This design was run with a modified .lib file in place of the original IHP SG13G2 PDK's. Gate delays, capacitances and power were changed (see the excerpt below), so these are not the results of the original IHP SG13G2. The PDK's .lef, .gds and wire RC files are unchanged.

[src/rtl/synth_pkg.sv]
// Shared types and constants for the sound-synth blocks.
// LFSR helpers are only used by note_sequencer when NOTE_SEQ_RANDOM_EN is defined.
package synth_pkg;

  localparam int FREQ_BITS_DEFAULT = 4;

  typedef enum logic {
    IDLE = 1'b0,
    PLAY = 1'b1
  } seq_state_t;

  typedef struct packed {
    logic                         rest;
    logic [FREQ_BITS_DEFAULT-1:0] note;
  } seq_step_t;

  // Default 8-bit LFSR (STEPS=8): x^8+x^6+x^5+x^4+1, Fibonacci, shift-left.
  localparam logic [7:0] LFSR_TAPS_8 = 8'hB8;
  localparam logic [7:0] LFSR_SEED_8 = 8'hFE;

  function automatic logic [15:0] lfsr_taps(input int width);
    case (width)
      6:       return 16'h0030;
      7:       return 16'h0060;
      9:       return 16'h0110;
      default: return {8'h00, LFSR_TAPS_8};
    endcase
  endfunction

  function automatic logic [15:0] lfsr_seed(input int width);
    return 16'((32'd1 << width) - 32'd2);
  endfunction

  // Gate is open while the tick count is below (gate_len+1)*(tempo+1);
  // gate_len=3 means the whole step, which also covers the 64-tick case.
  function automatic logic gate_open(input logic [5:0] tis, input logic [3:0] tp,
                                     input logic [1:0] gl);
    logic [5:0] thr;
    thr = ({4'b0, gl} + 6'd1) * ({2'b0, tp} + 6'd1);
    return (gl == 2'd3) || (tis < thr);
  endfunction

endpackage

[src/rtl/tick_prescaler.sv]
// Free-running divider: pulses tick for one cycle every TICK_DIV enabled cycles.
module tick_prescaler #(
  parameter int TICK_DIV = 10000
) (
  input  logic clk,
  input  logic rst_n,
  input  logic en,
  input  logic clr,
  output logic tick
);
  localparam int CW = (TICK_DIV > 1) ? $clog2(TICK_DIV) : 1;
  localparam logic [CW-1:0] LAST = CW'(TICK_DIV - 1);

  logic [CW-1:0] count_reg;

  assign tick = en && (count_reg == LAST);

  always_ff @(posedge clk) begin
    if (!rst_n || clr) begin
      count_reg <= '0;
    end else if (en) begin
      count_reg <= tick ? '0 : count_reg + CW'(1);
    end
  end

endmodule

[src/rtl/note_sequencer.sv]
// Programmable step sequencer driving tone_freq_bin and the envelope gate (hold).
// Define NOTE_SEQ_RANDOM_EN to add LFSR-driven random step order (mode_random).
module note_sequencer
  import synth_pkg::*;
#(
  parameter int STEPS     = 8,
  parameter int FREQ_BITS = FREQ_BITS_DEFAULT,
  parameter int TICK_DIV  = 10000
) (
  input  logic                     clk,
  input  logic                     rst_n,
  input  logic                     run,
  input  logic [3:0]               tempo,
  input  logic [1:0]               gate_len,
  input  logic                     mode_random,
  input  logic                     wr_en,
  input  logic [$clog2(STEPS)-1:0] wr_addr,
  input  logic [FREQ_BITS-1:0]     wr_note,
  input  logic                     wr_rest,
  output logic [FREQ_BITS-1:0]     tone_freq_bin,
  output logic                     hold,
  output logic [$clog2(STEPS)-1:0] step_idx,
  output logic                     step_strobe
);
  localparam int SW = $clog2(STEPS);

  typedef struct packed {
    logic                 rest;
    logic [FREQ_BITS-1:0] note;
  } entry_t;

  seq_state_t           state_reg, state_next;
  entry_t               pattern_reg [STEPS];
  entry_t               fetched;
  logic                 tick, start, boundary, step_start;
  logic [SW-1:0]        next_step;
  logic [SW-1:0]        step_reg, step_next;
  logic [FREQ_BITS-1:0] tone_reg, tone_next;
  logic                 hold_reg, hold_next;
  logic                 strobe_reg, strobe_next;
  logic                 rest_reg, rest_next;
  logic [5:0]           tis_reg, tis_next;
  logic [3:0]           tempo_reg, tempo_next;
  logic [1:0]           gate_reg, gate_next;

  tick_prescaler #(.TICK_DIV(TICK_DIV)) u_prescaler (
    .clk  (clk),
    .rst_n(rst_n),
    .en   (state_reg == PLAY),
    .clr  (start),
    .tick (tick)
  );

  // Last tick of a step is 4*(tempo+1)-1 = {tempo, 2'b11}.
  assign start      = (state_reg == IDLE) && run;
  assign boundary   = (state_reg == PLAY) && run && tick && (tis_reg == {tempo_reg, 2'b11});
  assign step_start = start || boundary;

`ifdef NOTE_SEQ_RANDOM_EN
  localparam int LW = SW + 5;
  localparam logic [LW-1:0] LFSR_TAPS = LW'(lfsr_taps(LW));
  localparam logic [LW-1:0] LFSR_SEED = LW'(lfsr_seed(LW));

  logic [LW-1:0] lfsr_reg, lfsr_next, lfsr_shift;

  assign lfsr_shift = {lfsr_reg[LW-2:0], ^(lfsr_reg & LFSR_TAPS)};

  always_comb begin
    lfsr_next = lfsr_reg;
    if (start) begin
      lfsr_next = LFSR_SEED;
    end else if (boundary) begin
      lfsr_next = lfsr_shift;
    end
  end

  always_ff @(posedge clk) begin
    if (!rst_n) begin
      lfsr_reg <= LFSR_SEED;
    end else begin
      lfsr_reg <= lfsr_next;
    end
  end

  assign next_step = start ? '0 : (mode_random ? lfsr_shift[SW-1:0] : step_reg + SW'(1));
`else
  logic unused_mode_random;
  assign unused_mode_random = mode_random;
  assign next_step = start ? '0 : step_reg + SW'(1);
`endif

  // A write landing on the step being fetched is forwarded so it plays now.
  assign fetched = (wr_en && (wr_addr == next_step)) ? entry_t'{rest: wr_rest, note: wr_note}
                                                     : pattern_reg[next_step];

  always_ff @(posedge clk) begin
    if (!rst_n) begin
      for (int i = 0; i < STEPS; i++) begin
        pattern_reg[i] <= entry_t'{rest: 1'b1, note: '0};
      end
    end else if (wr_en) begin
      pattern_reg[wr_addr] <= entry_t'{rest: wr_rest, note: wr_note};
    end
  end

  always_comb begin
    state_next  = state_reg;
    step_next   = step_reg;
    tone_next   = tone_reg;
    rest_next   = rest_reg;
    tempo_next  = tempo_reg;
    gate_next   = gate_reg;
    tis_next    = tis_reg;
    strobe_next = 1'b0;
    case (state_reg)
      IDLE:    if (run)  state_next = PLAY;
      PLAY:    if (!run) state_next = IDLE;
      default: state_next = IDLE;
    endcase
    if (step_start) begin
      step_next   = next_step;
      tone_next   = fetched.note;
      rest_next   = fetched.rest;
      tempo_next  = tempo;
      gate_next   = gate_len;
      tis_next    = '0;
      strobe_next = 1'b1;
    end else if ((state_reg == PLAY) && run && tick) begin
      tis_next = tis_reg + 6'd1;
    end
    hold_next = (state_next == PLAY) && !rest_next && gate_open(tis_next, tempo_next, gate_next);
  end

  always_ff @(posedge clk) begin
    if (!rst_n) begin
      state_reg  <= IDLE;
      step_reg   <= '0;
      tone_reg   <= '0;
      rest_reg   <= 1'b1;
      tempo_reg  <= '0;
      gate_reg   <= '0;
      tis_reg    <= '0;
      hold_reg   <= 1'b0;
      strobe_reg <= 1'b0;
    end else begin
      state_reg  <= state_next;
      step_reg   <= step_next;
      tone_reg   <= tone_next;
      rest_reg   <= rest_next;
      tempo_reg  <= tempo_next;
      gate_reg   <= gate_next;
      tis_reg    <= tis_next;
      hold_reg   <= hold_next;
      strobe_reg <= strobe_next;
    end
  end

  assign tone_freq_bin = tone_reg;
  assign hold          = hold_reg;
  assign step_idx      = step_reg;
  assign step_strobe   = strobe_reg;

endmodule

[config.mk]
export PLATFORM = ihp-sg13g2
export DESIGN_NAME = note_sequencer
export DESIGN_NICKNAME = d
export VERILOG_FILES = /design/src/rtl/synth_pkg.sv /design/src/rtl/tick_prescaler.sv /design/src/rtl/note_sequencer.sv
export SDC_FILE = /design/constraint.sdc
export NUM_CORES = 1
export LEC_CHECK = 0
export BUFFER_PORTS_ARGS = -buffer_cell sg13g2_buf_2
export CAP_MARGIN = 20
export CORE_ASPECT_RATIO = 0.6
export CORE_UTILIZATION = 49
export CTS_BUF_LIST = sg13g2_buf_2 sg13g2_buf_4 sg13g2_buf_8
export CTS_CLUSTER_DIAMETER = 150
export DETAILED_ROUTE_END_ITERATION = 8
export LIB_FILES = /design/modified/sg13g2_stdcell_typ_1p20V_25C.lib
export PLACE_DENSITY = 0.68
export SLEW_MARGIN = 25
export SYNTH_ARGS = -nofsm -noshare
export SYNTH_HDL_FRONTEND = slang
export SYNTH_HIERARCHICAL = 1
export SYNTH_SLANG_ARGS = --single-unit
[constraint.sdc]
create_clock -name clk -period 3.7 [get_ports clk]
set_input_delay 0.74 -clock clk [delete_from_list [all_inputs] [get_ports clk]]
set_output_delay 0.74 -clock clk [all_outputs]
set_load 0.01 [all_outputs]
[ihp-sg13g2_excerpts/config.mk]
# From ihp-sg13g2/config.mk (excerpt)
# A value set with ?= is a default, which the design's own settings replace.
export DONT_USE_CELLS += \
sg13g2_lgcp_1 \
sg13g2_sighold \
sg13g2_slgcp_1 \
sg13g2_dfrbp_2
export IO_PLACER_V ?= Metal2
export IO_PLACER_H ?= Metal3
export CORE_MARGIN ?= 17.5
export PLACE_DENSITY ?= 0.65
export MIN_ROUTING_LAYER    ?= Metal2
export MAX_ROUTING_LAYER    ?= Metal5
[ihp-sg13g2_excerpts/tech.lef]
# From ihp-sg13g2/lef/sg13g2_tech.lef (excerpt)
LAYER Metal1
  TYPE ROUTING ;
  DIRECTION HORIZONTAL ;
  PITCH 0.42 ;
  WIDTH 0.16 ;
END Metal1
LAYER Metal2
  TYPE ROUTING ;
  DIRECTION VERTICAL ;
  PITCH 0.48 ;
  WIDTH 0.20 ;
END Metal2
LAYER Metal3
  TYPE ROUTING ;
  DIRECTION HORIZONTAL ;
  PITCH 0.42 ;
  WIDTH 0.20 ;
END Metal3
LAYER Metal4
  TYPE ROUTING ;
  DIRECTION VERTICAL ;
  PITCH 0.48 ;
  WIDTH 0.20 ;
END Metal4
LAYER Metal5
  TYPE ROUTING ;
  DIRECTION HORIZONTAL ;
  PITCH 0.42 ;
  WIDTH 0.20 ;
END Metal5
# From ihp-sg13g2/lef/sg13g2_stdcell.lef (excerpt)
SITE CoreSite
  CLASS CORE ;
  SIZE 0.48 BY 3.78 ;
END CoreSite
[ihp-sg13g2_excerpts/setRC.tcl]
# From ihp-sg13g2/setRC.tcl (excerpt)
# kohm/um and pF/um, for estimates until the routed wires are extracted.
set_layer_rc -layer Metal2 -resistance 2.53519E-03 -capacitance 1.69121E-04
set_layer_rc -layer Metal3 -resistance 1.54329E-03 -capacitance 1.82832E-04
set_layer_rc -layer Metal4 -resistance 6.31424E-04 -capacitance 1.66454E-04
set_layer_rc -layer Metal5 -resistance 6.84051E-04 -capacitance 8.57431E-05
set_wire_rc -signal -resistance 2.07259E-03 -capacitance 1.73072E-04
set_wire_rc -clock -resistance 2.48603E-03 -capacitance 1.44812E-04
[ihp-sg13g2_excerpts/modified/cells.lib]
/* modified .lib (not the original values) */
/* An excerpt, not the whole library; the values are the modified ones that the flow read. It holds,
   for a selection of cell families, the type with the most instances after synthesis of run 1. It
   also covers part of the worst setup path after layout of run 1. Some of that path's arcs have
   their delay table, with only the index points near the path's slews and loads. Of an arc's
   conditions, only those that set its delay on the path are kept. The other tables are samples, cut
   to their first index points. Other cells, attributes and tables are omitted. */
/* /design/modified/sg13g2_stdcell_typ_1p20V_25C.lib (modified) */
library (sg13g2_stdcell_typ_1p20V_25C) {
  delay_model : table_lookup;
  capacitive_load_unit (1,pf);
  leakage_power_unit : "1pW";
  time_unit : "1ns";
  voltage_unit : "1V";
  nom_voltage : 1.2;
  power_lut_template (POWER_7x7ds1) {
    variable_1 : input_transition_time;
    variable_2 : total_output_net_capacitance;
  }
  lu_table_template (TIMING_DELAY_7x7ds1) {
    variable_1 : input_net_transition;
    variable_2 : total_output_net_capacitance;
  }
  power_lut_template (passive_POWER_7x1ds1) {
    variable_1 : input_transition_time;
  }
  cell (sg13g2_a21o_2) {
    area : 14.5152;
    pin (X) {
      direction : "output";
      function : "((A1*A2)+B1)";
      timing () {
        related_pin : "A2";
        timing_sense : positive_unate;
        timing_type : combinational;
        when : "!B1";
        cell_rise (TIMING_DELAY_7x7ds1) {
          index_1 ("0.0186, 0.0966, 0.174, 0.3294");
          index_2 ("0.001, 0.0468");
          values ( \
            "0.0504418, 0.093753", \
            "0.0695274, 0.113174", \
            "0.0838443, 0.128275", \
            "0.105534, 0.151784" \
          );
        }
      }
    }
    pin (A1) {
      direction : "input";
      capacitance : 0.00292772;
    }
    pin (A2) {
      direction : "input";
      capacitance : 0.0029213;
    }
    pin (B1) {
      direction : "input";
      capacitance : 0.00277602;
    }
  }
  cell (sg13g2_a21oi_1) {
    area : 9.072;
    cell_leakage_power : 84.713;
    pin (Y) {
      direction : "output";
      function : "!((A1*A2)+B1)";
    }
    pin (A1) {
      direction : "input";
      capacitance : 0.00304406;
    }
    pin (A2) {
      direction : "input";
      capacitance : 0.00307998;
    }
    pin (B1) {
      direction : "input";
      capacitance : 0.00290707;
    }
  }
  cell (sg13g2_and2_1) {
    area : 9.072;
    cell_leakage_power : 112.84;
    pin (X) {
      direction : "output";
      function : "(A*B)";
    }
    pin (A) {
      direction : "input";
      capacitance : 0.00287309;
    }
    pin (B) {
      direction : "input";
      capacitance : 0.00286582;
    }
  }
  cell (sg13g2_and4_1) {
    area : 14.5152;
    pin (X) {
      direction : "output";
      function : "(A*B*C*D)";
      timing () {
        related_pin : "A";
        timing_sense : positive_unate;
        timing_type : combinational;
        cell_rise (TIMING_DELAY_7x7ds1) {
          index_1 ("0.0186, 0.0966, 0.174, 0.3294");
          index_2 ("0.0234, 0.039");
          values ( \
            "0.149454, 0.184086", \
            "0.172834, 0.207404", \
            "0.1922, 0.227001", \
            "0.221917, 0.256893" \
          );
        }
      }
    }
    pin (A) {
      direction : "input";
      capacitance : 0.00267784;
    }
    pin (B) {
      direction : "input";
      capacitance : 0.00282024;
    }
    pin (C) {
      direction : "input";
      capacitance : 0.00281504;
    }
    pin (D) {
      direction : "input";
      capacitance : 0.00282404;
    }
  }
  cell (sg13g2_buf_1) {
    area : 7.2576;
    cell_leakage_power : 66.1902;
    pin (X) {
      direction : "output";
      function : "A";
      timing () {
        related_pin : "A";
        timing_sense : positive_unate;
        timing_type : combinational;
        cell_rise (TIMING_DELAY_7x7ds1) {
          index_1 ("0.0186, 0.0966, 0.174");
          index_2 ("0.0234, 0.039, 0.0648");
          values ( \
            "0.0934052, 0.128702, 0.186963", \
            "0.120875, 0.156229, 0.214399", \
            "0.138331, 0.173618, 0.231886" \
          );
        }
      }
    }
    pin (A) {
      direction : "input";
      capacitance : 0.00235393;
    }
  }
  cell (sg13g2_dfrbpq_1) {
    area : 48.9888;
    cell_leakage_power : 331.835;
    pin (Q) {
      direction : "output";
      function : "IQ";
      timing () {
        related_pin : "CLK";
        timing_sense : non_unate;
        timing_type : rising_edge;
        cell_rise (TIMING_DELAY_7x7ds1) {
          index_1 ("0.0186, 0.0966, 0.174");
          index_2 ("0.001, 0.0234, 0.039");
          values ( \
            "0.114108, 0.161736, 0.193357", \
            "0.141535, 0.189582, 0.221288", \
            "0.160273, 0.208232, 0.23993" \
          );
        }
      }
    }
    pin (CLK) {
      direction : "input";
      capacitance : 0.00246502;
      internal_power () {
        rise_power (passive_POWER_7x1ds1) {
          index_1 ("0.0186, 0.0966, 0.174");
          values ( \
            "0.00806416, 0.00778216, 0.00780144" \
          );
        }
      }
    }
    pin (D) {
      direction : "input";
      capacitance : 0.00126346;
    }
    pin (RESET_B) {
      direction : "input";
      capacitance : 0.00452713;
    }
    ff (IQ,IQN) {
      clear : "RESET_B'";
      clocked_on : "CLK";
      next_state : "D";
    }
  }
  cell (sg13g2_inv_1) {
    area : 5.4432;
    cell_leakage_power : 58.593;
    pin (Y) {
      direction : "output";
      function : "!(A)";
      timing () {
        related_pin : "A";
        timing_sense : negative_unate;
        timing_type : combinational;
        cell_rise (TIMING_DELAY_7x7ds1) {
          index_1 ("0.0186, 0.0966");
          index_2 ("0.001, 0.0234, 0.039");
          values ( \
            "0.0150122, 0.0619747, 0.09354", \
            "0.0290784, 0.0929867, 0.12581" \
          );
        }
      }
    }
    pin (A) {
      direction : "input";
      capacitance : 0.00226529;
    }
  }
  cell (sg13g2_mux2_1) {
    area : 18.144;
    cell_leakage_power : 142.877;
    pin (X) {
      direction : "output";
      function : "(!S*A0)+(S*A1)";
      timing () {
        related_pin : "S";
        timing_sense : negative_unate;
        timing_type : combinational;
        when : "(A0 * !A1)";
        cell_fall (TIMING_DELAY_7x7ds1) {
          index_1 ("0.0186, 0.0966, 0.174, 0.3294");
          index_2 ("0.001, 0.0234, 0.039, 0.0648");
          values ( \
            "0.137221, 0.202637, 0.238403, 0.296058", \
            "0.170272, 0.235617, 0.271504, 0.329167", \
            "0.191333, 0.256561, 0.292595, 0.350219", \
            "0.221544, 0.286865, 0.3228, 0.380527" \
          );
        }
      }
    }
    pin (A0) {
      direction : "input";
      capacitance : 0.00247469;
    }
    pin (A1) {
      direction : "input";
      capacitance : 0.0025673;
    }
    pin (S) {
      direction : "input";
      capacitance : 0.00449478;
    }
  }
  cell (sg13g2_nand2_1) {
    area : 7.2576;
    cell_leakage_power : 57.6844;
    pin (Y) {
      direction : "output";
      function : "!(A*B)";
      internal_power () {
        related_pin : "B";
        rise_power (POWER_7x7ds1) {
          index_1 ("0.0186, 0.0966");
          index_2 ("0.001, 0.0234");
          values ( \
            "0.00180306, 0.00193944", \
            "0.00166205, 0.00181361" \
          );
        }
      }
    }
    pin (A) {
      direction : "input";
      capacitance : 0.0026262;
    }
    pin (B) {
      direction : "input";
      capacitance : 0.00271009;
    }
  }
  cell (sg13g2_nand4_1) {
    area : 10.8864;
    pin (Y) {
      direction : "output";
      function : "!(A*B*C*D)";
      timing () {
        related_pin : "C";
        timing_sense : negative_unate;
        timing_type : combinational;
        cell_fall (TIMING_DELAY_7x7ds1) {
          index_1 ("0.0186, 0.0966, 0.174");
          index_2 ("0.001, 0.0234, 0.039");
          values ( \
            "0.0601842, 0.195407, 0.288512", \
            "0.0796784, 0.218198, 0.31162", \
            "0.0932999, 0.238009, 0.331959" \
          );
        }
      }
    }
    pin (A) {
      direction : "input";
      capacitance : 0.00261264;
    }
    pin (B) {
      direction : "input";
      capacitance : 0.00273941;
    }
    pin (C) {
      direction : "input";
      capacitance : 0.00275645;
    }
    pin (D) {
      direction : "input";
      capacitance : 0.0027294;
    }
  }
  cell (sg13g2_nor2_1) {
    area : 7.2576;
    cell_leakage_power : 57.2172;
    pin (Y) {
      direction : "output";
      function : "!(A+B)";
      internal_power () {
        related_pin : "B";
        rise_power (POWER_7x7ds1) {
          index_1 ("0.0186, 0.0966, 0.174");
          index_2 ("0.001, 0.0234, 0.039");
          values ( \
            "0.00186792, 0.00221729, 0.00221939", \
            "0.00179816, 0.00200548, 0.00203518", \
            "0.00192702, 0.00198698, 0.00200291" \
          );
        }
      }
    }
    pin (A) {
      direction : "input";
      capacitance : 0.0022501;
    }
    pin (B) {
      direction : "input";
      capacitance : 0.0021601;
    }
  }
  cell (sg13g2_nor4_2) {
    area : 21.7728;
    pin (Y) {
      direction : "output";
      function : "!(A+B+C+D)";
      timing () {
        related_pin : "A";
        timing_sense : negative_unate;
        timing_type : combinational;
        cell_rise (TIMING_DELAY_7x7ds1) {
          index_1 ("0.0186, 0.0966, 0.174");
          index_2 ("0.001, 0.0468");
          values ( \
            "0.0789548, 0.274141", \
            "0.0970286, 0.292605", \
            "0.108853, 0.306474" \
          );
        }
      }
    }
    pin (A) {
      direction : "input";
      capacitance : 0.00426157;
    }
    pin (B) {
      direction : "input";
      capacitance : 0.0042307;
    }
    pin (C) {
      direction : "input";
      capacitance : 0.00419732;
    }
    pin (D) {
      direction : "input";
      capacitance : 0.00409514;
    }
  }
  cell (sg13g2_o21ai_1) {
    area : 9.072;
    cell_leakage_power : 107.644;
    pin (Y) {
      direction : "output";
      function : "!((A1+A2)*B1)";
      timing () {
        related_pin : "A1";
        timing_sense : negative_unate;
        timing_type : combinational;
        cell_rise (TIMING_DELAY_7x7ds1) {
          index_1 ("0.0186, 0.0966, 0.174");
          index_2 ("0.001, 0.0234, 0.039");
          values ( \
            "0.0414417, 0.138649, 0.20521", \
            "0.0591159, 0.15874, 0.225477", \
            "0.0706081, 0.175934, 0.242915" \
          );
        }
      }
    }
    pin (A1) {
      direction : "input";
      capacitance : 0.00377614;
    }
    pin (A2) {
      direction : "input";
      capacitance : 0.00374147;
    }
    pin (B1) {
      direction : "input";
      capacitance : 0.00359479;
    }
  }
  cell (sg13g2_or3_1) {
    area : 12.7008;
    cell_leakage_power : 104.854;
    pin (X) {
      direction : "output";
      function : "(A+B+C)";
      timing () {
        related_pin : "A";
        timing_sense : positive_unate;
        timing_type : combinational;
        cell_rise (TIMING_DELAY_7x7ds1) {
          index_1 ("0.0186, 0.0966, 0.174");
          index_2 ("0.001, 0.0234, 0.039");
          values ( \
            "0.0393794, 0.0806402, 0.107303", \
            "0.0643196, 0.105821, 0.13246", \
            "0.0812758, 0.123443, 0.150059" \
          );
        }
      }
    }
    pin (A) {
      direction : "input";
      capacitance : 0.00233481;
    }
    pin (B) {
      direction : "input";
      capacitance : 0.00227487;
    }
    pin (C) {
      direction : "input";
      capacitance : 0.00216277;
    }
  }
  cell (sg13g2_tiehi) {
    area : 7.2576;
    cell_leakage_power : 41.8076;
    pin (L_HI) {
      direction : "output";
      function : "1";
    }
  }
  cell (sg13g2_xor2_1) {
    area : 14.5152;
    cell_leakage_power : 160.791;
    pin (X) {
      direction : "output";
      function : "(A^B)";
      timing () {
        related_pin : "A";
        timing_sense : non_unate;
        timing_type : combinational;
        cell_rise (TIMING_DELAY_7x7ds1) {
          index_1 ("0.0186, 0.0966, 0.174");
          index_2 ("0.001, 0.0234");
          values ( \
            "0.0422829, 0.13728", \
            "0.0628845, 0.161112", \
            "0.075492, 0.181174" \
          );
        }
      }
    }
    pin (A) {
      direction : "input";
      capacitance : 0.00591763;
    }
    pin (B) {
      direction : "input";
      capacitance : 0.00528968;
    }
  }
}
(results with the modified .lib)
; ---- Word level (Yosys, flattened, before mapping)
; Memories as Yosys holds them, arrays and structs flattened.
; Cells that the tools add are included.
[classes]
add_sub_neg = 5
n_mul = 1
n_lt_le_gt_ge = 1
eq_ne = 4
mux = 17
n_bitwise = 1
reduce_logical = 14
[ops]
columns = op, n
row1 = $add 14x1->14 const B, 1
row2 = $eq 14x14->1 const B, 1
row3 = $mux 14, 1
row4 = $mux 6, 2
row5 = $mux 5, 2
row6 = $logic_and 1x1->1, 8
row7 = $mux 1, 8
row8 = $add 6x1->6 const B, 1
row9 = $eq 6x6->1, 1
row10 = $lt 6x6->1, 1
row11 = $mul 3x5->6, 1
row12 = $mux 3, 2
row13 = $add 4x1->5 const B, 1
row14 = $reduce_or 5->1, 1
row15 = $mux 4, 1
row16 = $add 2x1->3 const B, 1
row17 = $add 3x1->3 const B, 1
row18 = $eq 3x3->1, 1
row19 = $logic_or 1x1->1, 3
row20 = $eq 2x2->1 const B, 1
row21 = $logic_not 1->1, 2
row22 = $mux 2, 1
row23 = $not 1->1, 1
[totals]
reg_bits = 37
ramBits = 40
in_bits = 19
output_inout_bits = 9
memories = 1
[mem_list]
columns = memory, depth, width, rd, rd_clocked_by_memory_dff, wr, line
row1 = pattern_reg, 8, 5, 1, 0, 8, note_sequencer.sv:33  ; entry_t pattern_reg [STEPS];

; ---- Longest topological paths before layout
; Gate-level depths: netlist of run 1.
[depth]
word_depth = 11
ltp_mapped = 15
depth_no_buf = 13

; ---- Hierarchy
; The synthesis of run 1 kept the hierarchy.
[by_module_without_submodules]
columns = mod, instances, cells_each, area_per_inst_um2
row1 = note_sequencer, 1, 455, 7083.3
row2 = tick_prescaler, 1, 74, 1319.1

; ---- Worst setup path before layout of run 1
; OpenSTA, ideal clock, no wires.
[synth_path]
path_type = input -> register
startpoint = input port run
endpoint = register hold_reg (netlist: hold)
setup_time_ps = 83
arrival_time_ps = 1726
required_time_ps = 3617
slack_ps = 1891
cell_stages = 12
path_buffers = 2
path_cell_list = nand3_1 -> nor4_2 -> a21o_2 -> buf_8 -> buf_4 -> mux2_2 -> nand3b_1 -> nand4_1 -> a221oi_1 -> nor2_1 -> nor4_2 -> a21o_1
[synth_via]
elab_chain_cells = 10
elab_cells_between_ends = 25
classes_between = add/sub: 2 / mul: 1 / order compare: 1 / eq/ne: 2 / mux: 8 / reduce/logical: 10 / memory: 1
[synth_lines]
columns = item, line
row1 = from (decl), note_sequencer.sv:12  ; input logic run,
row2 = $logic_and 1x1->1 (2 in series), "note_sequencer.sv:56, note_sequencer.sv:128"
row3 = $logic_and 1x1->1, note_sequencer.sv:56  ; assign boundary = (state_reg == PLAY) && run && tick && (tis_reg == {tempo_reg, 2'b11});
row4 = $logic_or 1x1->1, note_sequencer.sv:57  ; assign step_start = start || boundary;
row5 = $mux 4 or $mux 2 (tied branches), note_sequencer.sv:120  ; if (step_start) begin
row6 = $add 4x1->5 or $add 2x1->3 (tied branches), synth_pkg.sv:39  ; thr = ({4'b0, gl} + 6'd1) * ({2'b0, tp} + 6'd1);
row7 = $mul 3x5->6, synth_pkg.sv:39
row8 = $lt 6x6->1, synth_pkg.sv:40  ; return (gl == 2'd3) || (tis < thr);
row9 = $logic_or 1x1->1, synth_pkg.sv:40
row10 = $logic_and 1x1->1 *, note_sequencer.sv:131  ; hold_next = (state_next == PLAY) && !rest_next && gate_open(tis_next, tempo_next, gate_next);
row11 = to (signal assigned), note_sequencer.sv:153  ; hold_reg <= hold_next;
row12 = to (decl), note_sequencer.sv:39  ; logic hold_reg, hold_next;
; Every way passes the cells marked *; elsewhere a longest branch is shown, timed or not.
; A chain may end at the register's enable or synchronous reset.

; ---- Worst setup path in the final report of run 1
[layout_path]
startpoint = register state_reg
endpoint = register hold_reg (netlist: hold)
[layout_via]
elab_chain_cells = 10
elab_cells_between_ends = 26
classes_between = add/sub: 2 / mul: 1 / order compare: 1 / eq/ne: 2 / mux: 7 / bitwise: 1 / reduce/logical: 11 / memory: 1
[layout_lines]
columns = item, line
row1 = from (decl), note_sequencer.sv:32  ; seq_state_t state_reg, state_next;
row2 = from (signal assigned), note_sequencer.sv:146  ; state_reg <= state_next;
row3 = $logic_and 1x1->1 *, tick_prescaler.sv:16  ; assign tick = en && (count_reg == LAST);
row4 = via tick, note_sequencer.sv:35  ; logic tick, start, boundary, step_start;
row5 = $logic_and 1x1->1 *, "note_sequencer.sv:56, note_sequencer.sv:128"
row6 = $logic_and 1x1->1, note_sequencer.sv:56
row7 = $logic_or 1x1->1, note_sequencer.sv:57
row8 = $mux 4 or $mux 2 (tied branches), note_sequencer.sv:120
row9 = $add 4x1->5 or $add 2x1->3 (tied branches), synth_pkg.sv:39
row10 = $mul 3x5->6, synth_pkg.sv:39
row11 = $lt 6x6->1, synth_pkg.sv:40
row12 = $logic_or 1x1->1, synth_pkg.sv:40
row13 = $logic_and 1x1->1 *, note_sequencer.sv:131
; The timed path passes the listed nets; every way through them passes the cells marked *.

; ---- The excerpt's cells in the synthesized netlist of run 1
[synth_cells_by_type]
columns = cell, n, area_um2
row1 = nand2_1, 86, 624.2
row2 = dfrbpq_1, 77, 3772.1
row3 = nor2_1, 60, 435.5
row4 = o21ai_1, 46, 417.3
row5 = buf_1, 30, 217.7
row6 = a21oi_1, 29, 263.1
row7 = mux2_1, 23, 417.3
row8 = xor2_1, 20, 290.3
row9 = inv_1, 16, 87.1
row10 = and2_1, 12, 108.9
row11 = nand4_1, 9, 98.0
row12 = or3_1, 7, 88.9
row13 = and4_1, 3, 43.5
row14 = nor4_2, 2, 43.5
row15 = tiehi, 2, 14.5
row16 = a21o_2, 1, 14.5
row17 = other types (21), 106, 1465.9
row18 = all cells, 529, 8402.3

; ---- Slew, load and delay along the final worst setup path of run 1
; Loads are pin plus wire capacitance. Wire resistance can move a delay away from a plain table lookup.
[layout_path_start]
path_type = register -> register
launch_clock_arrival_ns = 0.1781
[layout_arcs]
columns = cell, arc, edge_in_out, input_wire_delay_ns, input_slew_ns, load_cap_pF, cell_delay_ns, t_out_ns
row1 = dfrbpq_1, CLK -> Q, rise -> rise, 0.0000, 0.0228, 0.0374, 0.1910, 0.3691
row2 = and4_1, A -> X, rise -> rise, 0.0010, 0.1144, 0.0247, 0.1800, 0.5501
row3 = nand4_1, C -> Y, rise -> fall, 0.0005, 0.0902, 0.0093, 0.1294, 0.6800
row4 = nor2_1, B -> Y, fall -> rise, 0.0001, 0.1049, 0.0173, 0.1183, 0.7984
row5 = nand3_1, B -> Y, rise -> fall, 0.0003, 0.1171, 0.0178, 0.1476, 0.9463
row6 = nor4_2, A -> Y, fall -> rise, 0.0003, 0.1298, 0.0118, 0.1485, 1.0951
row7 = a21o_2, A2 -> X, rise -> rise, 0.0001, 0.1120, 0.0162, 0.0869, 1.1821
row8 = buf_1, A -> X, rise -> rise, 0.0002, 0.0279, 0.0297, 0.1106, 1.2928
row9 = buf_1, A -> X, rise -> rise, 0.0003, 0.1027, 0.0356, 0.1497, 1.4428
row10 = mux2_1, S -> X, rise -> fall, 0.0002, 0.1221, 0.0301, 0.2578, 1.7008
row11 = nand3b_1, C -> Y, fall -> rise, 0.0003, 0.1091, 0.0037, 0.0568, 1.7580
row12 = nand4_1, B -> Y, rise -> fall, 0.0000, 0.0403, 0.0072, 0.0975, 1.8555
row13 = a221oi_1, A2 -> Y, fall -> rise, 0.0001, 0.0863, 0.0089, 0.1206, 1.9762
row14 = nor2_1, B -> Y, rise -> fall, 0.0001, 0.0974, 0.0064, 0.0440, 2.0203
row15 = nor4_2, A -> Y, fall -> rise, 0.0000, 0.0288, 0.0066, 0.1052, 2.1255
row16 = a21o_1, A1 -> X, rise -> rise, 0.0001, 0.0838, 0.0077, 0.0738, 2.1994
[layout_capture]
arrival_time_ns = 2.1995
required_time_ns = 3.7955
slack_ns = 1.5960

(results with the modified .lib)
==> results of run 1 <==
-- layer usage --
| metal | track usage [%] | up-vias | wire length, um |
|---|---|---|---|
| Metal1 | - | 2005 | - |
| Metal2 | 17.4 | 1670 | 7000 |
| Metal3 | 13.6 | 82 | 7540 |
| Metal4 | 0 | 0 | 388 |
| Metal5 | 0 | - | 0 |
-- report_power, final --
part | internal [W] | switching (W) | total [W]
clock | 0.000455 | 0.000213 | 0.000668
sequential | 0.000830 | 0.00000874 | 0.000839
combinational | 0.0000558 | 0.0000775 | 0.000133
-- cells by family after synthesis --
logic type,count (synthesis),share of synthesized area (%)
compound gates,90,10.4
xor+xnor,30,5.18
buf+inv,58,5.61
flops,77,44.9
mux,35,9.98
other cells,2,0.173
simple gates,237,23.8
-- cell usage after synthesis --
library cell and number:
a21o_1 7, a21o_2 1, a21oi_1 29, a221oi_1 3
a22oi_1 4, and2_1 12, and3_1 3, and3_2 1
and4_1 3, buf_1 30, buf_2 5, buf_4 3
buf_8 3, dfrbpq_1 77, inv_1 16, inv_2 1
mux2_1 23, mux2_2 2, mux4_1 10, nand2_1 86
nand2_2 1, nand2b_1 10, nand3_1 19, nand3b_1 3
nand4_1 9, nor2_1 60, nor2_2 1, nor2b_1 3
nor3_1 13, nor4_1 1, nor4_2 2, o21ai_1 46
or2_1 3, or3_1 7, tiehi 2, xnor2_1 10
xor2_1 20
-- critical path: cells and delay by family (launching register included) --
kind	cells	cell delay, ns
buffers and inverters	2	0.26
AND/OR/NAND/NOR	9	1.04
AO/OA/AOI/OAI	3	0.28
multiplexers	1	0.26
flip-flops	1	0.19
-- cell type report --
| class | count | share of cell area (%) |
|---|---|---|
| Multi-Input combinational cell | 392 | 43.8 |
| Clock buffer | 20 | 4.52 |
| Sequential cell | 77 | 39.9 |
| Inverter | 17 | 0.997 |
| Timing Repair Buffer | 58 | 4.95 |
| Tie cell | 77 | 5.90 |
-- path summary, 6_finish.rpt --
check | end | cells past startpoint | slack, ns
setup reg to reg | hold$_SDFF_PN0_ | 15 | 1.60
hold / removal | pattern_reg[3][0]$_SDFFCE_PN0P_ | 2 | 0.20
setup / recovery | hold$_SDFF_PN0_ | 15 | 1.60
hold reg to reg | pattern_reg[3][0]$_SDFFCE_PN0P_ | 2 | 0.20
-- metrics by stage --
| step | hold WS [ns] | utilization, % | instance area [um2] | setup slack (ns) |
|---|---|---|---|---|
| final | 0.200 | 57.2 | 9470 | 1.60 |
| after global routing | 0.208 | 57.2 | 9470 | 1.45 |
| after CTS | 0.201 | 57.2 | 9470 | 1.61 |
| after detailed placement | 0.196 | 54.6 | 9040 | 1.48 |
| after global placement | 0.192 | 54.6 | 9040 | 1.51 |
| after floorplan | 0.185 | - | 8950 | 1.89 |
==> flow_summary.yaml, run 1 <==
sta:
  rsz0062_at_grt: "false"
  drv_fanout: 1
  fin_tns_setup_ns: 0
  slew_headroom_pct: 86.0
  fmax_mhz: 475
  fin_skew_ns: 0.00325
  fin_crit_ns: 2.10
  fin_crit_sh_pct: 56.9
  worst_pin_slew_ns: 0.352
  report.final.slew_viol_count: 0
  hold_viol_final: 0
  setup_violations: 0
clock_network:
  ctsResizeCount: 0
  path_clk_slew_ns: 0.02
  hold_buffers: 0
  cts_made_buffers: 17
  cts_sinks: 77
  clkLatencyLatePin_ns: 0.18
  postCtsSetupBuffers: 0
  clockBufferDepth: 2
  cts_root_buffer: "buf_8"
  htreeDepth: 4
  tritoncts: "done"
power_and_ir_drop:
  power.density_mw_per_mm2: 173
  leakagePower_nw: 342
  design_power_total_w: 0.00164
  ir_drop_mv: 1.75
run_status:
  outcome: "complete, but fails checks"
  violations: "max-fanout violations"
synth:
  synth_top_area_cell: "dfrbpq_1"
  synth_seq_cells: 77
  yosysSeqAreaShare_pct: 44.9
  synthCells: 529
  synth_top_area_share_pct: 44.9
  syn_area_mm2: 0.00840
  synth_area_leaders: "dfrbpq_1 (45%), nand2_1 (7.4%), nor2_1 (5.2%), mux2_1 (5.0%), o21ai_1 (5.0%)"
  syn_avg_cell_area_um2: 15.9
  synth_cell_types: 37
  ys_warn_count: 4
floorplanning:
  nWellTaps: 0
  fp.dieArea_mm2: 0.0278
  die_y_um: 136
  die_x_um: 204
  core_area_mm2: 0.0166
  rows: 26
  pin_count: 28
  initial_core_util_pct: 50.7
final_layout:
  drive_gt1_share_pct: 8.58
  synthToLayoutAreaGrowth_pct: 12.7
  layout_common_cells: "nand2_1 (86), dfrbpq_1 (77), tiehi (77)"
  antennaDiodeCount: 0
  largest_reg_flops: 40
  mostFrequentLayoutCell: "nand2_1"
  stdcell_count: 641
  nNetsFinal: 659
  fillCellCount: 923
  multi_input_area_mm2: 0.00414
  regArea_mm2: 0.00377
worst_setup_path:
  crit-reg2reg-launch: "state_reg$_SDFF_PN0_"
  path_max_fanout: 7
  cp_cell_sequence: "and4_1, nand4_1, nor2_1, nand3_1, nor4_2, a21o_2, buf_1, buf_1, mux2_1, nand3b_1, nand4_1, a221oi_1, nor2_1, nor4_2, a21o_1"
  startpoint: "state_reg$_SDFF_PN0_"
  start_kind: "register"
  cp.required_ns: 3.80
  crit_type: "register to register"
  cp_slowest_cell: "mux2_1"
  slowest_delay_ns: 0.26
  cp-end-kind: "register"
  cp.arrival_ns: 2.20
drt:
  drt-pass1-iter-count: 4
  route.detailed.drc: 0
  ant_nets: 0
  vias: 3757
  viasPerCell: 5.86
  routed_wl_um: 14900
  detail_route.iter0.violations: 228
  wl_per_cell_um: 23.3
place:
  place_inst: 621
  portBuffers: 26
  gp_congestion: 0.460
  hpwlAfterDp_um: 11800
job:
  cap_viol_max_count: 0
global_route:
  grt_usage_pct: 7.64
  antenna_found_initial: 0
  grt_max_degree: 17
  grt_pass1_vias: 3830
  grt_pass1_wl_um: 24100
  gr-total-overflow: 0
hold_path:
  hold_path.class: "register to register"
  worstHoldStart: "pattern_reg[3][0]$_SDFFCE_PN0P_"
No activity file was read; power rests on OpenSTA's default activity.
==> inputs of run 2 (changes only) <==
==> constraint.sdc (replaced) <==
create_clock -name clk -period 2 [get_ports clk]
set_input_delay 0.4 -clock clk [delete_from_list [all_inputs] [get_ports clk]]
set_output_delay 0.4 -clock clk [all_outputs]
set_load 0.01 [all_outputs]
(results with the modified .lib)
==> flow_summary.yaml, run 2 (synthesized netlist as in run 1, its figures left out) <==
final_layout:
  nNetsFinal: 661
  synthToLayoutAreaGrowth_pct: 13.0
  layout_common_cells: "nand2_1 (86), dfrbpq_1 (77), tiehi (77)"
  mostFrequentLayoutCell: "nand2_1"
  largest_reg_flops: 40
  drive_gt1_share_pct: 9.18
  stdcell_count: 643
  antennaDiodeCount: 0
drt:
  route.detailed.drc: 0
  dr_wl_metal3_um: 7510
  detail_route.iter0.violations: 190
  routed_wl_um: 15000
  viasPerCell: 5.72
  metal2Wirelength_um: 7220
  vias: 3679
  ant_nets: 0
  dr_wl_metal4_um: 244
  drt-pass1-iter-count: 4
  wl_per_cell_um: 23.3
floorplanning:
  die_x_um: 204
  initial_core_util_pct: 50.7
  pin_count: 28
  core_area_mm2: 0.0166
  die_y_um: 136
  rows: 26
  fp.dieArea_mm2: 0.0278
  nWellTaps: 0
sta:
  fin_skew_ns: 0.00338
  fin_crit_ns: 1.84
  hold_viol_final: 0
  rsz0062_at_grt: "false"
  slew_headroom_pct: 89.8
  drv_fanout: 1
  fin_tns_setup_ns: 0
  report.final.slew_viol_count: 0
  worst_pin_slew_ns: 0.255
  setup_violations: 0
  fin_crit_sh_pct: 91.8
  fmax_mhz: 545
global_route:
  grt_max_degree: 17
  grt_pass1_wl_um: 24200
  gr-total-overflow: 0
  grt_pass1_vias: 3900
  grt_usage_pct: 7.67
  antenna_found_initial: 0
worst_setup_path:
  path_max_fanout: 6
  start_kind: "register"
  cp.required_ns: 2.10
  slowest_delay_ns: 0.23
  cpLargestDelayFamily: "simple AND/OR/NAND/NOR gates"
  crit-reg2reg-launch: "u_prescaler/count_reg[0]$_SDFFE_PP0P_"
  crit_type: "register to register"
  cp_slowest_cell: "mux2_2"
  cp_cell_sequence: "and4_1, nand4_1, nor2_2, nand3_1, buf_4, nor4_2, a21o_2, buf_1, mux2_2, nand3b_1, nand4_1, a221oi_1, nor2_1, nor4_2, a21o_1"
  rrSetupSlack_ns: 0.16
  cp-end-kind: "register"
  startpoint: "u_prescaler/count_reg[0]$_SDFFE_PP0P_"
  reg2reg_depth: 15
  path_buf_inv: 2
  worstReg2RegEnd: "hold$_SDFF_PN0_"
  cp.arrival_ns: 1.93
hold_path:
  hold_path.class: "register to register"
  whs_path_depth: 2
  worstHoldStart: "pattern_reg[1][2]$_SDFFCE_PN0P_"
  whs_endpoint: "pattern_reg[1][2]$_SDFFCE_PN0P_"
clock_network:
  clockBufferDepth: 2
  tritoncts: "done"
  hold_buffers: 0
  cts_root_buffer: "buf_8"
  path_clk_slew_ns: 0.02
  htreeDepth: 4
  clkLatencyLatePin_ns: 0.18
  cts_made_buffers: 17
  cts_sinks: 77
job:
  cap_viol_max_count: 0
power_and_ir_drop:
  ir_drop_mv: 5.32
  power.density_mw_per_mm2: 320
  leakagePower_nw: 343
place:
  hpwlAfterDp_um: 11800
  gp_congestion: 0.464
  place_inst: 622
  portBuffers: 26
run_status:
  outcome: "complete, but fails checks"
  violations: "max-fanout violations"
-- run 2: cell types whose count changed in the layout (fill, tap and decap cells not counted) --
cell,before,now
buf_4,0,1
buf_2,29,31
nor2_1,60,59
buf_1,32,31
nor2_2,1,2
-- run 2: layout make-up --
class	count	area (um2)
fillers	913	7060
multi-input cells	392	4150
flip-flops and latches	77	3770
tie cells	77	559
repair buffers	60	494
clock buffers	20	428
inverters	17	94.3
-- run 2: how the worst max path moves through the flow --
| stage | to | slack, ns | cells past startpoint |
|---|---|---|---|
| floorplan | hold$_SDFF_PN0_ | 0.44 | 15 |
| global placement | hold$_SDFF_PN0_ | 0.20 | 14 |
| detailed placement | hold$_SDFF_PN0_ | 0.15 | 14 |
| global route | hold$_SDFF_PN0_ | 0.02 | 15 |
| CTS | hold$_SDFF_PN0_ | 0.13 | 14 |
| finish | hold$_SDFF_PN0_ | 0.16 | 15 |
-- run 2: per-stage QoR --
| step | setup slack (ns) | hold WS [ns] | total power (W) | utilization [%] | cell area [um2] |
|---|---|---|---|---|---|
| floorplan | 0.440 | 0.185 | 0.00175 | - | 8950 |
| global placement | 0.201 | 0.192 | 0.00180 | 54.6 | 9050 |
| detailed placement | 0.145 | 0.196 | 0.00180 | 54.6 | 9050 |
| CTS | 0.127 | 0.201 | 0.00305 | 57.2 | 9480 |
| global route | 0.0246 | 0.213 | 0.00315 | 57.3 | 9490 |
| finish | 0.164 | 0.199 | 0.00304 | 57.3 | 9490 |
-- run 2: timing repair --
action                                  in CTS  in global routing
endpoints found under the setup margin       0                  1
setup buffers                                0                  1
resized for setup                            0                  1
-- run 2: worst reg2reg max path: stages, from the launching register on --
cell and delay, ns:
dfrbpq_1 0.15, and4_1 0.17, nand4_1 0.14, nor2_2 0.09, nand3_1 0.08, buf_4 0.08, nor4_2 0.12, a21o_2 0.10
buf_1 0.11, mux2_2 0.23, nand3b_1 0.04, nand4_1 0.11, a221oi_1 0.11, nor2_1 0.04, nor4_2 0.10, a21o_1 0.07
-- run 2: where the power goes --
group	switching, W	total (W)	internal, W
combinational	0.000145	0.000249	0.000104
sequential	0.0000151	0.00155	0.00154
clock	0.000392	0.00123	0.000842
-- run 2: layer usage --
layer	vias up	track usage (%)	part of all wire [%]
Metal4	0	0	1.6
Metal3	53	13.8	50
Metal1	2011	-	-
Metal2	1615	17.3	48
Metal5	-	0	0
==> inputs of run 3 (changes only) <==
--- a/config.mk
+++ b/config.mk
@@ -17,5 +17,4 @@
 export SLEW_MARGIN = 25
 export SYNTH_ARGS = -nofsm -noshare
 export SYNTH_HDL_FRONTEND = slang
-export SYNTH_HIERARCHICAL = 1
 export SYNTH_SLANG_ARGS = --single-unit
(results with the modified .lib)
==> flow_summary.yaml, run 3 <==
run_status:
  outcome: "complete, but fails checks"
  violations: "max-fanout violations"
synth:
  synthCells: 599
  yosysSeqAreaShare_pct: 42.9
  synth_top_area_cell: "dfrbpq_1"
  syn_avg_cell_area_um2: 14.7
  synth_cell_types: 34
  synth_common_cells: "nand2_1 (106), dfrbpq_1 (77), nor2_1 (67), o21ai_1 (65), a21oi_1 (42)"
  synth_seq_cells: 77
  syn_area_mm2: 0.00880
  synth_top_area_share_pct: 42.9
  muxShareOfSynthArea_pct: 5.51
  synth_xor_area_share_pct: 5.11
  synth_compound_area_share_pct: 14.3
  synth_comb_area_leader: "simple AND/OR/NAND/NOR gates"
  ys_warn_count: 1
  synth_simple_gate_area_share_pct: 25.9
  synthMostInstantiatedCell: "nand2_1"
  synthFlopType: "dfrbpq_1"
  synth_area_leaders: "dfrbpq_1 (43%), nand2_1 (8.7%), o21ai_1 (6.7%), nor2_1 (5.5%), a21oi_1 (4.3%)"
hold_path:
  whs_path_depth: 2
  hold_path.class: "register to register"
  worstHoldStart: "pattern_reg[7][1]$_SDFFCE_PN0P_"
  whs_endpoint: "pattern_reg[7][1]$_SDFFCE_PN0P_"
worst_setup_path:
  cp.arrival_ns: 1.72
  path_buf_inv: 2
  cpLargestDelayFamily: "simple AND/OR/NAND/NOR gates"
  worstReg2RegEnd: "hold$_SDFF_PN0_"
  crit_type: "primary input to register"
  path_depth: 12
  cp_slowest_cell: "and4_1"
  cp_common_cell: "o21ai_1"
  slowest_delay_ns: 0.24
  rrSetupSlack_ns: 0.41
  cp_cell_sequence: "buf_2, nand2_1, nor3_1, and4_1, buf_1, o21ai_1, a22oi_1, mux2_1, o21ai_1, nand3_1, or4_1, nand4_1"
  reg2reg_depth: 11
  path_max_fanout: 6
  start_kind: "primary input"
  crit-reg2reg-launch: "state_reg$_SDFF_PN0_"
  cp-end-kind: "register"
  cp.required_ns: 2.09
sta:
  fin_crit_sh_pct: 81.5
  hold_viol_final: 0
  setup_violations: 0
  fin_skew_ns: 0.00400
  fin_crit_ns: 1.63
  fmax_mhz: 614
  slew_headroom_pct: 90.6
  drv_fanout: 1
  rsz0062_at_grt: "false"
  report.final.slew_viol_count: 0
  fin_tns_setup_ns: 0
  worst_pin_slew_ns: 0.235
floorplanning:
  die_y_um: 139
  initial_core_util_pct: 50.0
  die_x_um: 208
  pin_count: 28
  core_area_mm2: 0.0176
  nWellTaps: 0
  rows: 27
  fp.dieArea_mm2: 0.0289
final_layout:
  synthToLayoutAreaGrowth_pct: 12.4
  mostFrequentLayoutCell: "nand2_1"
  fillCellCount: 981
  largest_reg_flops: 40
  drive_gt1_share_pct: 7.13
  final_util_pct: 56.2
  nNetsFinal: 733
  antennaDiodeCount: 0
  layout_common_cells: "nand2_1 (106), dfrbpq_1 (77), tiehi (77)"
drt:
  vias: 4304
  ant_nets: 0
  viasPerCell: 6.02
  metal2Wirelength_um: 7980
  route.detailed.drc: 0
  detail_route.iter0.violations: 266
  drt-pass1-iter-count: 5
  routed_wl_um: 17200
  wl_per_cell_um: 24.1
  dr_wl_metal4_um: 538
  dr_wl_metal3_um: 8670
power_and_ir_drop:
  ir_drop_mv: 7.26
  leakagePower_nw: 372
  power.density_mw_per_mm2: 307
global_route:
  gr-total-overflow: 0
  grt_pass1_wl_um: 27700
  grt_max_degree: 17
  grt_pass1_vias: 4355
  antenna_found_initial: 0
  grt_usage_pct: 8.23
clock_network:
  path_clk_slew_ns: 0.02
  htreeDepth: 4
  clockBufferDepth: 2
  cts_made_buffers: 17
  cts_sinks: 77
  clkLatencyLatePin_ns: 0.18
  hold_buffers: 0
  ctsResizeCount: 0
  postCtsSetupBuffers: 0
  tritoncts: "done"
  cts_root_buffer: "buf_8"
place:
  hpwlAfterDp_um: 13900
  portBuffers: 26
  gp_congestion: 0.495
job:
  cap_viol_max_count: 0
==> run 3: kinds of logic (layout without fill, tap and decap cells) <==
logic type / Yosys count / count (layout)
simple gates: 273 / 273
mux: 20 / 20
flops: 77 / 77
xor+xnor: 31 / 31
compound gates: 128 / 128
other cells: 1 / 77
buf+inv: 69 / 109
==> run 3: where the power goes <==
group / total, W / internal (W) / switching, W
Combinational: 0.000255 / 0.0000922 / 0.000163
Sequential: 0.00155 / 0.00154 / 0.0000151
Clock: 0.00123 / 0.000842 / 0.000390
==> run 3: final cells by class <==
cell class	count	area (um2)	share of cell area [%]
Multi-Input combinational cell	452	4470	45.2
Timing Repair Buffer	69	548	5.54
Clock buffer	20	428	4.33
Sequential cell	77	3770	38.1
Tie cell	77	559	5.65
Inverter	20	109	1.10
==> run 3: routing by layer <==
metal | share of wire (%) | track usage, %
Metal5 | 0.13 | 0
Metal4 | 3.1 | 0.0456
Metal3 | 50 | 15.2
Metal2 | 46 | 17.8
==> run 3: worst max-delay path by stage <==
stage                          from         endpoint  slack, ns
2_1_floorplan                   run  hold$_SDFF_PN0_       0.57
3_3_place_gp                    run  hold$_SDFF_PN0_       0.30
3_5_place_dp                    run  hold$_SDFF_PN0_       0.23
4_1_cts                         run  hold$_SDFF_PN0_       0.41
5_1_grt        state_reg$_SDFF_PN0_  hold$_SDFF_PN0_       0.32
6_report                        run  hold$_SDFF_PN0_       0.37
==> run 3: worst reg2reg max path, stage by stage (launching register included) <==
cell and delay [ns]:
dfrbpq_1 0.18, nand2b_1 0.06, nor4_2 0.17, and4_1 0.23, buf_1 0.14, o21ai_1 0.06, a22oi_1 0.09, mux2_1 0.20
o21ai_1 0.06, nand3_1 0.11, or4_1 0.14, nand4_1 0.05
==> run 3: through the flow <==
step / hold slack (ns) / worst slack [ns] / total power (W) / cells / area (um2)
global route: 0.214 / 0.318 / 0.00316 / 715 / 9890
detailed placement: 0.199 / 0.228 / 0.00181 / 695 / 9460
finish: 0.202 / 0.371 / 0.00304 / 715 / 9890
global placement: 0.194 / 0.301 / 0.00180 / 695 / 9460
floorplan: 0.189 / 0.574 / 0.00174 / 675 / 9350
CTS: 0.204 / 0.412 / 0.00305 / 715 / 9890
